**config.mk**
```make
export PLATFORM = ihp-sg13g2
export DESIGN_NAME = mem_responder
export DESIGN_NICKNAME = d
export VERILOG_FILES = /design/src/rtl/mem_responder.sv
export SDC_FILE = /design/constraint.sdc
export NUM_CORES = 1
export LEC_CHECK = 0
export BUFFER_PORTS_ARGS = -buffer_cell sg13g2_buf_1
export CORE_ASPECT_RATIO = 0.8
export CORE_UTILIZATION = 45
export DETAILED_ROUTE_END_ITERATION = 7
export PLACE_DENSITY = 0.67
export SYNTH_ARGS = -nofsm -noshare
export SYNTH_HDL_FRONTEND = slang
export SYNTH_SLANG_ARGS = --single-unit
```
**constraint.sdc**
```tcl
create_clock -name clk -period 1.02 [get_ports clk]
set_input_delay 0.204 -clock clk [delete_from_list [all_inputs] [get_ports clk]]
set_output_delay 0.204 -clock clk [all_outputs]
set_load 0.005 [all_outputs]
```
**src/rtl/mem_responder.sv**
```systemverilog
// rtl/mem_responder.sv - serial-link memory-side responder: command deserializer, memory port, response serializer
module mem_responder #(
   parameter int                 IO_BITS        = 2,
   parameter int                 PAYLOAD_CYCLES = 8,
   parameter int                 RESP_DELAY     = 1,
   parameter logic [IO_BITS-1:0] START_SYMBOL   = 2'b01
) (
   input  logic               clk,
   input  logic               reset,
   input  logic [IO_BITS-1:0] rx_pins,
   output logic [IO_BITS-1:0] tx_pins,
   output logic [15:0]        mem_addr,
   output logic               mem_re,
   input  logic [15:0]        mem_rdata,
   output logic               mem_we,
   output logic [15:0]        mem_wdata,
   output logic [1:0]         mem_wmask,
   output logic               rx_busy,
   output logic               tx_busy,
   output logic               overflow,
   output logic               bad_cmd
);
   localparam int            CW        = $clog2(PAYLOAD_CYCLES);
   localparam logic [CW-1:0] LAST_FULL = CW'(PAYLOAD_CYCLES - 1);
   localparam logic [CW-1:0] LAST_HALF = CW'(PAYLOAD_CYCLES / 2 - 1);
   localparam logic [3:0]    WAIT_LAST = 4'(RESP_DELAY == 0 ? 0 : RESP_DELAY - 1);

   localparam logic [1:0] CMD_READ16  = 2'b00;
   localparam logic [1:0] CMD_WRITE16 = 2'b01;
   localparam logic [1:0] CMD_WRITE8  = 2'b10;
   localparam logic [1:0] CMD_RSVD    = 2'b11;

   typedef enum logic [1:0] {RX_IDLE, RX_CMD, RX_ADDR, RX_DATA} rx_state_t;
   typedef enum logic [1:0] {TX_IDLE, TX_WAIT, TX_START, TX_PAYLOAD} tx_state_t;
   localparam tx_state_t TX_FIRST = (RESP_DELAY == 0) ? TX_START : TX_WAIT;

   rx_state_t     rx_state, rx_next;
   logic [CW-1:0] rx_cnt;
   logic          armed;
   logic [1:0]    cmd;
   logic [15:0]   addr_sr, data_sr, addr_next, data_next;
   logic          rx_data_last;

   // Payloads arrive LSB pair first, so shift in from the top.
   assign addr_next    = {rx_pins, addr_sr[15:IO_BITS]};
   assign data_next    = {rx_pins, data_sr[15:IO_BITS]};
   assign rx_data_last = (rx_cnt == ((cmd == CMD_WRITE8) ? LAST_HALF : LAST_FULL));

   always_ff @(posedge clk) begin
      if (reset) rx_state <= RX_IDLE;
      else       rx_state <= rx_next;
   end

   always_comb begin
      rx_next = rx_state;
      case (rx_state)
         RX_IDLE: if (armed && rx_pins[0]) rx_next = RX_CMD;
         RX_CMD:  rx_next = RX_ADDR;
         RX_ADDR: if (rx_cnt == LAST_FULL)
                     rx_next = (cmd == CMD_WRITE16 || cmd == CMD_WRITE8) ? RX_DATA : RX_IDLE;
         RX_DATA: if (rx_data_last) rx_next = RX_IDLE;
         default: rx_next = RX_IDLE;
      endcase
   end

   always_ff @(posedge clk) begin
      if (reset) begin
         rx_cnt    <= '0;
         armed     <= 1'b0;
         cmd       <= '0;
         addr_sr   <= '0;
         data_sr   <= '0;
         mem_addr  <= '0;
         mem_re    <= 1'b0;
         mem_we    <= 1'b0;
         mem_wdata <= '0;
         mem_wmask <= '0;
         rx_busy   <= 1'b0;
         bad_cmd   <= 1'b0;
      end else begin
         mem_re  <= 1'b0;
         mem_we  <= 1'b0;
         rx_busy <= (rx_next != RX_IDLE);
         rx_cnt  <= (rx_next == rx_state) ? rx_cnt + 1'b1 : '0;
         if (rx_pins == '0) armed <= 1'b1;
         case (rx_state)
            RX_CMD: begin
               cmd <= rx_pins[1:0];
               if (rx_pins[1:0] == CMD_RSVD) bad_cmd <= 1'b1;
            end
            RX_ADDR: begin
               addr_sr <= addr_next;
               if (rx_cnt == LAST_FULL && cmd == CMD_READ16) begin
                  mem_re   <= 1'b1;
                  mem_addr <= addr_next;
               end
            end
            RX_DATA: begin
               data_sr <= data_next;
               if (rx_data_last) begin
                  mem_we   <= 1'b1;
                  mem_addr <= addr_sr;
                  if (cmd == CMD_WRITE8) begin
                     mem_wdata <= {data_next[15:8], data_next[15:8]};
                     mem_wmask <= addr_sr[0] ? 2'b10 : 2'b01;
                  end else begin
                     mem_wdata <= data_next;
                     mem_wmask <= 2'b11;
                  end
               end
            end
            default: ;
         endcase
      end
   end

   tx_state_t     tx_state, tx_next;
   logic [CW-1:0] tx_cnt;
   logic [3:0]    wait_cnt;
   logic [15:0]   shreg, pend_data;
   logic          pend_valid, capture, have_data, tx_done, tx_load;

   // A capture arriving while the transmitter takes new data bypasses the pending slot.
   assign have_data = pend_valid || capture;
   assign tx_done   = (tx_state == TX_PAYLOAD) && (tx_cnt == LAST_FULL);
   assign tx_load   = have_data && ((tx_state == TX_IDLE) || tx_done);

   always_ff @(posedge clk) begin
      if (reset) tx_state <= TX_IDLE;
      else       tx_state <= tx_next;
   end

   always_comb begin
      tx_next = tx_state;
      case (tx_state)
         TX_IDLE:    if (have_data) tx_next = TX_FIRST;
         TX_WAIT:    if (wait_cnt == WAIT_LAST) tx_next = TX_START;
         TX_START:   tx_next = TX_PAYLOAD;
         TX_PAYLOAD: if (tx_cnt == LAST_FULL) tx_next = have_data ? TX_FIRST : TX_IDLE;
         default:    tx_next = TX_IDLE;
      endcase
   end

   always_ff @(posedge clk) begin
      if (reset) begin
         capture    <= 1'b0;
         tx_cnt     <= '0;
         wait_cnt   <= '0;
         shreg      <= '0;
         pend_data  <= '0;
         pend_valid <= 1'b0;
         overflow   <= 1'b0;
         tx_busy    <= 1'b0;
         tx_pins    <= '0;
      end else begin
         capture  <= mem_re;
         tx_busy  <= (tx_next != TX_IDLE);
         wait_cnt <= (tx_state == TX_WAIT) ? wait_cnt + 1'b1 : '0;
         tx_cnt   <= (tx_state == TX_PAYLOAD) ? tx_cnt + 1'b1 : '0;
         if (tx_load) begin
            shreg      <= pend_valid ? pend_data : mem_rdata;
            pend_valid <= pend_valid && capture;
            if (capture) pend_data <= mem_rdata;
         end else begin
            if (tx_state == TX_PAYLOAD) shreg <= shreg >> IO_BITS;
            if (capture) begin
               if (pend_valid) begin
                  overflow <= 1'b1;
               end else begin
                  pend_valid <= 1'b1;
                  pend_data  <= mem_rdata;
               end
            end
         end
         // Output is registered from the next state, so tx_pins tracks tx_state cycle for cycle.
         case (tx_next)
            TX_START:   tx_pins <= START_SYMBOL;
            TX_PAYLOAD: tx_pins <= (tx_state == TX_START) ? shreg[IO_BITS-1:0]
                                                          : shreg[2*IO_BITS-1:IO_BITS];
            default:    tx_pins <= '0;
         endcase
      end
   end
endmodule

```
==> impl_metrics.yaml, run 1 <==
status:
  status: "complete, but fails checks"
  violations: "max-fanout violations, negative setup slack"
setup_path:
  path_cells: "buf_2 > xor2_1 > buf_1 > a21oi_2 > buf_8 > mux2_1"
  slowest_stage: "dfrbpq_1"
  end_kind: "register"
  crit_type: "reg -> reg"
  cp.required_ns: 1.27
  crit_family: "buffers and inverters"
  cp-start-kind: "register"
  crit_fanout: 8
  cp.arrival_ns: 1.27
  path_buf_inv: 3
  max_stage_delay_ns: 0.19
cells_and_area:
  drive_gt1_share_pct: 14.1
  syn2layout_area_growth_pct: 32.8
  antenna_cells: 0
  n_fill_cell: 1256
  nNetsFinal: 957
  final_common_cell: "buf_1"
  seqCellArea_mm2: 0.00603
  layout_common_cells: "124 x buf_1, 123 x tiehi, 118 x dfrbpq_1"
  utilization_pct: 60.8
  multi_input_area_mm2: 0.00478
yosys:
  ys_types: 34
  synth_area_per_cell_um2: 17.5
  synth_area_mm2: 0.0113
  yosys_warnings: 1
  syn_inst: 646
  yosysSeqAreaShare_pct: 53.2
  ys_ff_latch: 123
  synth_ff_type: "dfrbpq_1"
timing:
  min_period_over_period_pct: 101
  drv_fanout: 1
  fin_ws_ns: -0.00611
  rsz0062_at_grt: "true"
  fmax_mhz: 975
  tightestPinTransition_ns: 0.202
  maxSlewViolCount: 0
  slew_headroom_pct: 91.9
  setup_viol: 7
  finalClockSkew_ns: 0.00720
  min_period_ns: 1.03
  hold_viol_final: 0
  finalHoldWorstSlack_ns: 0.106
route:
  vias: 5178
  drt_iter0_drc: 301
  vias_per_cell: 5.50
  firstDrtPassIters: 4
  wirelength_um: 20700
  wl_per_cell_um: 22.0
  ant_nets: 0
  drc: 0
grt:
  grt_pass1_vias: 5297
  track_usage_pct: 7.51
  grt_use_metal2_pct: 19.7
  grt_busiest_layer: "Metal2"
  grt-ovfl-total: 0
  grtUsagemetal4_pct: 0
  grt_max_degree: 17
  antenna_found_initial: 0
  use_metal3_pct: 11.3
  grt_first_pass_wirelength_um: 33300
placed_design:
  io_buffers: 61
  place_congestion: 0.476
  hpwl_um: 15000
floorplan:
  dieArea_mm2: 0.0376
  fp.dieH_um: 177
  taps: 0
  rows: 37
  ioPinCount: 62
  coreArea_mm2: 0.0248
  die_w_um: 212
  start_util_pct: 45.8
cts:
  cts.htree.levels: 5
  tritoncts.num_buffers: 49
  cts_root_buf: "buf_8"
  clk-insertion-delay-late_ns: 0.37
  cts_tree: "done"
  cts_sinks: 123
  cts.clk_slew.worst_paths_ns: 0.02
  clk_path_buf_depth: 3
  holdBufCountCts: 0
hold_path:
  hold_class: "in -> reg"
flow_run:
  drv_cap: 0
pwr:
  p_per_area_mw_per_mm2: 908
  power_leakage_nw: 710
  vdd.ir_drop.worst_mv: 11.1
## state kept, by name (all words and copies together), names as in the netlist, 3 cells and up
name and flops:
data_sr 14, pend_data 16, rx_cnt 3, wait_cnt 4
mem_wdata 16, shreg 16, mem_addr 16, tx_cnt 3
addr_sr 16
## where the power goes
part	internal (W)	switching [W]	total, W
clock network	0.00466	0.00182	0.00649
registers	0.00660	0.0000209	0.00662
logic	0.000239	0.000321	0.000560
## synthesized netlist by cell type, drive strengths merged (2+ instances only)
cell type	n	area, um2
nor4	3	43.5
nand2b	9	81.6
a221oi	14	203
xor2	5	72.6
nand4	2	21.8
dfrbpq	123	6030
xnor2	4	58.1
and2	22	200
mux2	58	1050
inv	5	27.2
nor2b	54	494
nor2	14	105
o21ai	15	136
buf	58	621
nand3	16	145
a21oi	77	704
nor3	51	463
nand2	108	787
and4	2	29.0
## worst min-delay path: stages
cell	delay, ns
buf_1	0.06
nor2b_1	0.07
mux2_1	0.10
## worst paths after layout
check,start,end,slack [ns],cells after the start
max,rx_cnt[2]$_SDFF_PP0_,mem_addr[2]$_SDFFE_PP0P_,-0.006,6
max reg2reg,rx_cnt[2]$_SDFF_PP0_,mem_addr[2]$_SDFFE_PP0P_,-0.006,6
min reg2reg,bad_cmd$_SDFFE_PP0P_,bad_cmd$_SDFFE_PP0P_,0.29,2
min,mem_rdata[1],pend_data[1]$_SDFFE_PP0P_,0.11,3
## kinds of logic (layout without fill, tap and decap cells)
family,after synthesis,count (layout),share of synthesized area (%)
compound gates,108,108,9.41
xor+xnor,9,9,1.15
buf+inv,63,236,5.71
flops,123,123,53.2
mux,58,58,9.28
other cells,1,123,0.0640
simple gates,284,284,21.2
## stage by stage
stage	setup WS, ns	area [um2]	std cells	total power [W]	setup TNS [ns]
after floorplan	0.00304	12200	768	0.00698	0
after global placement	-0.0126	13100	871	0.00714	-0.0336
after detailed placement	-0.0741	13100	871	0.00716	-0.444
after CTS	-0.0232	14700	931	0.0137	-0.257
after global routing	-0.100	15100	941	0.0141	-2.16
final	-0.00611	15100	941	0.0137	-0.0267
## cell type report
type | instances | area share, %
inverters | 5 | 0.181
multi-input cells | 459 | 31.7
clock inverters | 5 | 0.181
repair buffers | 176 | 11.9
flip-flops and latches | 123 | 40.1
tie cells | 123 | 5.93
clock buffers | 50 | 10.0
## routing by layer
metal,vias up,wire length [um]
Metal2,2313,11800
Metal4,0,469
Metal1,2773,-
Metal5,-,0
Metal3,92,8410
## what timing repair did
item                                    in CTS  in global routing
setup buffers                                5                 10
endpoints found under the setup margin      36                 75
gates resized for setup                     13                 39
pin swaps                                    1                  9
(Power assumes the default switching activity.)
==> run 2: changes to the inputs <==
--- a/config.mk
+++ b/config.mk
@@ -7,9 +7,9 @@
 export LEC_CHECK = 0
 export BUFFER_PORTS_ARGS = -buffer_cell sg13g2_buf_1
 export CORE_ASPECT_RATIO = 0.8
-export CORE_UTILIZATION = 45
+export CORE_UTILIZATION = 53
 export DETAILED_ROUTE_END_ITERATION = 7
-export PLACE_DENSITY = 0.67
+export PLACE_DENSITY = 0.78
 export SYNTH_ARGS = -nofsm -noshare
 export SYNTH_HDL_FRONTEND = slang
 export SYNTH_SLANG_ARGS = --single-unit
==> run 2 against run 1 <==
The run still ends with max-fanout violations, negative setup slack unresolved. Largest cell class unchanged. Global-route usage is 1.5 points higher. Utilization is 11 points higher. Routed wire length is 7.4% higher. Via count is 3.7% higher. Clock skew is 0.0061 ns higher. Design area is 0.69% higher. First-iteration DRC count is 15% higher. Maximum frequency is 4.0% lower. Critical path type unchanged. Non-clock buffer count is 5 higher. Die area is 12% lower.
==> impl_metrics.yaml, run 2 (synthesis results as in run 1) <==
status:
  status: "complete, but fails checks"
  violations: "max-fanout violations, negative setup slack"
route:
  ant_nets: 0
  drt_iter0_drc: 345
  vias: 5370
  vias_per_cell: 5.67
  firstDrtPassIters: 5
  wirelength_um: 22200
  drc: 0
  wl_per_cell_um: 23.4
cts:
  cts_root_buf: "buf_8"
  clk-insertion-delay-late_ns: 0.37
  tritoncts.num_buffers: 49
  cts.htree.levels: 5
  cts_tree: "done"
  holdBufCountCts: 0
  cts_sinks: 123
  clk_path_buf_depth: 3
  cts.clk_slew.worst_paths_ns: 0.02
timing:
  fmax_mhz: 935
  fin_ws_ns: -0.0492
  setup_viol: 41
  hold_viol_final: 0
  maxSlewViolCount: 0
  finalClockSkew_ns: 0.0133
  slew_headroom_pct: 91.4
  rsz0062_at_grt: "true"
  min_period_ns: 1.07
  tightestPinTransition_ns: 0.216
  min_period_over_period_pct: 105
  finalHoldWorstSlack_ns: 0.106
  drv_fanout: 1
pwr:
  vdd.ir_drop.worst_mv: 11.8
  p_per_area_mw_per_mm2: 909
  p_total_w: 0.0138
  power_leakage_nw: 487
floorplan:
  taps: 0
  fp.dieH_um: 166
  coreArea_mm2: 0.0210
  rows: 34
  die_w_um: 199
  dieArea_mm2: 0.0329
  start_util_pct: 54.0
  ioPinCount: 62
setup_path:
  cp.arrival_ns: 1.31
  r2r-start: "cmd[1]$_SDFFE_PP0P_"
  reg2reg_slack_ns: -0.05
  cp.required_ns: 1.26
  crit_fanout: 7
  r2r_end: "mem_addr[8]$_SDFFE_PP0P_"
  end_kind: "register"
  worstRegToRegCells: 6
  crit_type: "reg -> reg"
  cp-start-kind: "register"
hold_path:
  hold_end: "pend_data[10]$_SDFFE_PP0P_"
  holdPathStages: 3
  min-delay-start: "mem_rdata[10]"
  hold_class: "in -> reg"
grt:
  grt_max_degree: 17
  track_usage_pct: 8.99
  grt-ovfl-total: 0
  grt_pass1_vias: 5369
  antenna_found_initial: 0
  grt_first_pass_wirelength_um: 35300
cells_and_area:
  utilization_pct: 72.3
  layout_common_cells: "127 x buf_1, 123 x tiehi, 115 x dfrbpq_1"
  n_fill_cell: 858
  final_common_cell: "buf_1"
  nNetsFinal: 962
  drive_gt1_share_pct: 15.9
  antenna_cells: 0
  seqCellArea_mm2: 0.00604
  fin_cells: 947
  syn2layout_area_growth_pct: 33.8
  multi_input_area_mm2: 0.00484
flow_run:
  drv_cap: 0
placed_design:
  dp.cells: 878
  io_buffers: 61
  hpwl_um: 15400
  post-place-ws_ns: -0.0660
  place_congestion: 0.480
[run 2: cell types whose count changed in the layout (fill, tap and decap cells not counted), sizes merged]
cell / change
buf: +6
[run 2: layer usage]
metal	part of all wire, %	global-route usage [%]	routed length [um]	vias up
Metal1	-	-	-	2785
Metal2	57	24.2	12600	2413
Metal3	39	12.8	8560	172
Metal4	4.4	0.198	975	0
Metal5	0	0	0	-
[run 2: area by class of cell]
class | count | share of cell area (%)
Timing Repair Buffer | 181 | 12.0
Tie cell | 123 | 5.89
Sequential cell | 123 | 39.8
Inverter | 5 | 0.179
Multi-Input combinational cell | 459 | 31.9
Clock buffer | 51 | 10.0
Clock inverter | 5 | 0.179
[run 2: worst max path at each step]
stage	end	slack, ns	depth (start not counted)	from
after detailed placement	mem_wdata[2]$_SDFFE_PP0P_	-0.07	5	cmd[1]$_SDFFE_PP0P_
final	mem_addr[8]$_SDFFE_PP0P_	-0.05	6	cmd[1]$_SDFFE_PP0P_
after floorplan	mem_addr[0]$_SDFFE_PP0P_	0.003	7	rx_cnt[2]$_SDFF_PP0_
after CTS	mem_addr[11]$_SDFFE_PP0P_	-0.05	6	cmd[1]$_SDFFE_PP0P_
after global placement	mem_wdata[7]$_SDFFE_PP0P_	-0.03	6	cmd[1]$_SDFFE_PP0P_
after global routing	mem_addr[15]$_SDFFE_PP0P_	-0.1	5	rx_cnt[0]$_SDFF_PP0_
[run 2: report_power, final]
group	switching (W)	internal, W
Clock	0.00185	0.00467
Combinational	0.000347	0.000277
Sequential	0.0000250	0.00660
[run 2: metrics by stage]
step	TNS [ns]	area, um2
after floorplan	0	12200
after global placement	-0.325	13000
after detailed placement	-1.15	13000
after CTS	-0.837	14800
after global routing	-3.25	15200
final	-0.951	15200
[run 2: critical path, cell delays in order, from the launching register on]
cell and delay [ns]:
dfrbpq_1 0.18, nor2b_2 0.15, xor2_1 0.10, buf_2 0.09
a21oi_2 0.14, buf_8 0.13, mux2_1 0.16
[run 2: what timing repair did]
item / 4_1_cts / 5_1_grt
gates cloned: 0 / 0
setup endpoints to repair: 68 / 100
pin swaps: 7 / 14
setup buffers: 7 / 7
gates resized for setup: 26 / 54
==> run 3: changes to the inputs <==
--- a/config.mk
+++ b/config.mk
@@ -6,9 +6,11 @@
 export NUM_CORES = 1
 export LEC_CHECK = 0
 export BUFFER_PORTS_ARGS = -buffer_cell sg13g2_buf_1
+export CAP_MARGIN = 30
 export CORE_ASPECT_RATIO = 0.8
 export CORE_UTILIZATION = 53
 export DETAILED_ROUTE_END_ITERATION = 7
+export GPL_TIMING_DRIVEN = 0
 export PLACE_DENSITY = 0.78
 export SYNTH_ARGS = -nofsm -noshare
 export SYNTH_HDL_FRONTEND = slang
==> run 3 against run 2 <==
Worst hold slack got worse by 0.038 ns. Largest power group is now clock. Routed wire length up 51%. Final cell count grew 5.1%. Via count up 21%. The run still ends with max-fanout violations, negative setup slack unresolved. Worst setup slack got worse by 0.22 ns. Register-to-register slack got worse by 0.22 ns. Sequential power hardly changed. Critical path type unchanged.
==> impl_metrics.yaml, run 3 (synthesis results as in run 1) <==
grt:
  grt_busiest_layer: "Metal2"
  antenna_found_initial: 0
  use_metal3_pct: 16.0
  track_usage_pct: 11.6
  grtUsagemetal4_pct: 0.964
  grt_max_degree: 17
  grt_first_pass_wirelength_um: 44100
  grt_use_metal2_pct: 31.3
  grt_pass1_vias: 6017
  grt-ovfl-total: 0
floorplan:
  fp.dieH_um: 166
  ioPinCount: 62
  rows: 34
  start_util_pct: 54.0
  taps: 0
  dieArea_mm2: 0.0329
  coreArea_mm2: 0.0210
  die_w_um: 199
setup_path:
  cp-start-kind: "register"
  cp.arrival_ns: 1.52
  cp_common_cell: "buf_16"
  path_cells: "nor2b_2 > xor2_1 > buf_4 > buf_16 > buf_16 > buf_16 > nand3_1 > a21oi_1"
  slowest_stage: "dfrbpq_1"
  crit_fanout: 8
  path_buf_inv: 4
  crit_type: "reg -> reg"
  max_stage_delay_ns: 0.23
  cp.required_ns: 1.25
  crit_family: "buffers and inverters"
  end_kind: "register"
route:
  drc: 0
  wl_per_cell_um: 33.6
  firstDrtPassIters: 5
  vias: 6496
  drt_iter0_drc: 584
  wirelength_um: 33400
  vias_per_cell: 6.53
  ant_nets: 0
timing:
  maxSlewViolCount: 0
  min_period_over_period_pct: 127
  fmax_mhz: 773
  hold_viol_final: 0
  rsz0062_at_grt: "true"
  slew_headroom_pct: 88.6
  setup_viol: 81
  fin_ws_ns: -0.273
  finalClockSkew_ns: 0.0129
  drv_fanout: 1
  finalHoldWorstSlack_ns: 0.0686
  min_period_ns: 1.29
  tightestPinTransition_ns: 0.287
pwr:
  p_int_w: 0.0118
  p_sw_w: 0.00250
  p_sw_share_pct: 17.5
  p_per_area_mw_per_mm2: 846
  power_leakage_nw: 438
  combPwrFrac_pct: 7.3
  vdd.ir_drop.worst_mv: 9.58
  clkPwrFrac_pct: 46.4
  power_frac_seq_pct: 46.3
  p_total_w: 0.0143
flow_run:
  drv_cap: 0
cts:
  cts_tree: "done"
  cts.clk_slew.worst_paths_ns: 0.03
  tritoncts.num_buffers: 49
  cts_sinks: 123
  clk_path_buf_depth: 3
  clk-insertion-delay-late_ns: 0.37
  cts.htree.levels: 5
  cts_root_buf: "buf_8"
hold_path:
  hold_class: "in -> reg"
placed_design:
  io_buffers: 58
  hpwl_um: 17500
  place_congestion: 0.481
cells_and_area:
  nNetsFinal: 1011
  antenna_cells: 0
  layout_common_cells: "129 x buf_1, 123 x tiehi, 111 x dfrbpq_1"
  syn2layout_area_growth_pct: 49.3
  utilization_pct: 80.7
  final_common_cell: "buf_1"
  drive_gt1_share_pct: 26.6
status:
  status: "complete, but fails checks"
  violations: "max-fanout violations, negative setup slack"
-- run 3: cell count changes in the layout (fill, tap and decap cells not counted), sizes merged --
cell,change
buf,+48
-- run 3: path summary, 6_finish.rpt --
path | start | end | slack (ns) | cells past startpoint
setup / recovery | cmd[0]$_SDFFE_PP0P_ | mem_wdata[14]$_SDFFE_PP0P_ | -0.27 | 8
hold / removal | rx_pins[0] | armed$_SDFFE_PP0P_ | 0.07 | 4
setup reg to reg | cmd[0]$_SDFFE_PP0P_ | mem_wdata[14]$_SDFFE_PP0P_ | -0.27 | 8
hold reg to reg | bad_cmd$_SDFFE_PP0P_ | bad_cmd$_SDFFE_PP0P_ | 0.30 | 2
-- run 3: worst min-delay path: cells and delay by family --
kind          cells  cell delay [ns]
simple gates      3             0.13
buf+inv           1             0.06
-- run 3: power by group through the flow --
stage          registers [W]  logic, W  clock network, W
4_1_cts              0.00663  0.000834           0.00653
3_5_place_dp         0.00667  0.000474                 0
2_1_floorplan        0.00667  0.000315                 0
6_report             0.00663   0.00104           0.00664
5_1_grt              0.00663   0.00109           0.00690
3_3_place_gp         0.00667  0.000420                 0
-- run 3: metrics by stage --
| stage | instance area (um2) | instances | TNS, ns | setup slack (ns) |
|---|---|---|---|---|
| global route | 16900 | 995 | -13.68 | -0.332 |
| floorplan | 12200 | 768 | 0 | 0.00304 |
| global placement | 12700 | 826 | -5.10 | -0.126 |
| detailed placement | 13000 | 874 | -32.57 | -0.500 |
| finish | 16900 | 995 | -9.89 | -0.273 |
| CTS | 16000 | 966 | -4.88 | -0.184 |
-- run 3: timing repair --
action                     in CTS  in global routing
hold buffers                    0                  0
setup buffers                  46                 41
gates resized for setup       170                125
pin swaps                      39                 51
setup endpoints to repair     102                100
-- run 3: cell type report --
class	instances	area (um2)
buffer	47	780
clock buffer	50	1510
clock inverter	5	27.2
fill	659	4050
inverter	5	27.2
multi-input combinational	459	5180
sequential	123	6050
tie	123	893
timing repair buffer	183	2460
-- run 3: routing by layer --
layer	up-vias	wire, um
Metal1	2881	-
Metal2	3121	17700
Metal3	478	12200
Metal4	16	3350
Metal5	-	77
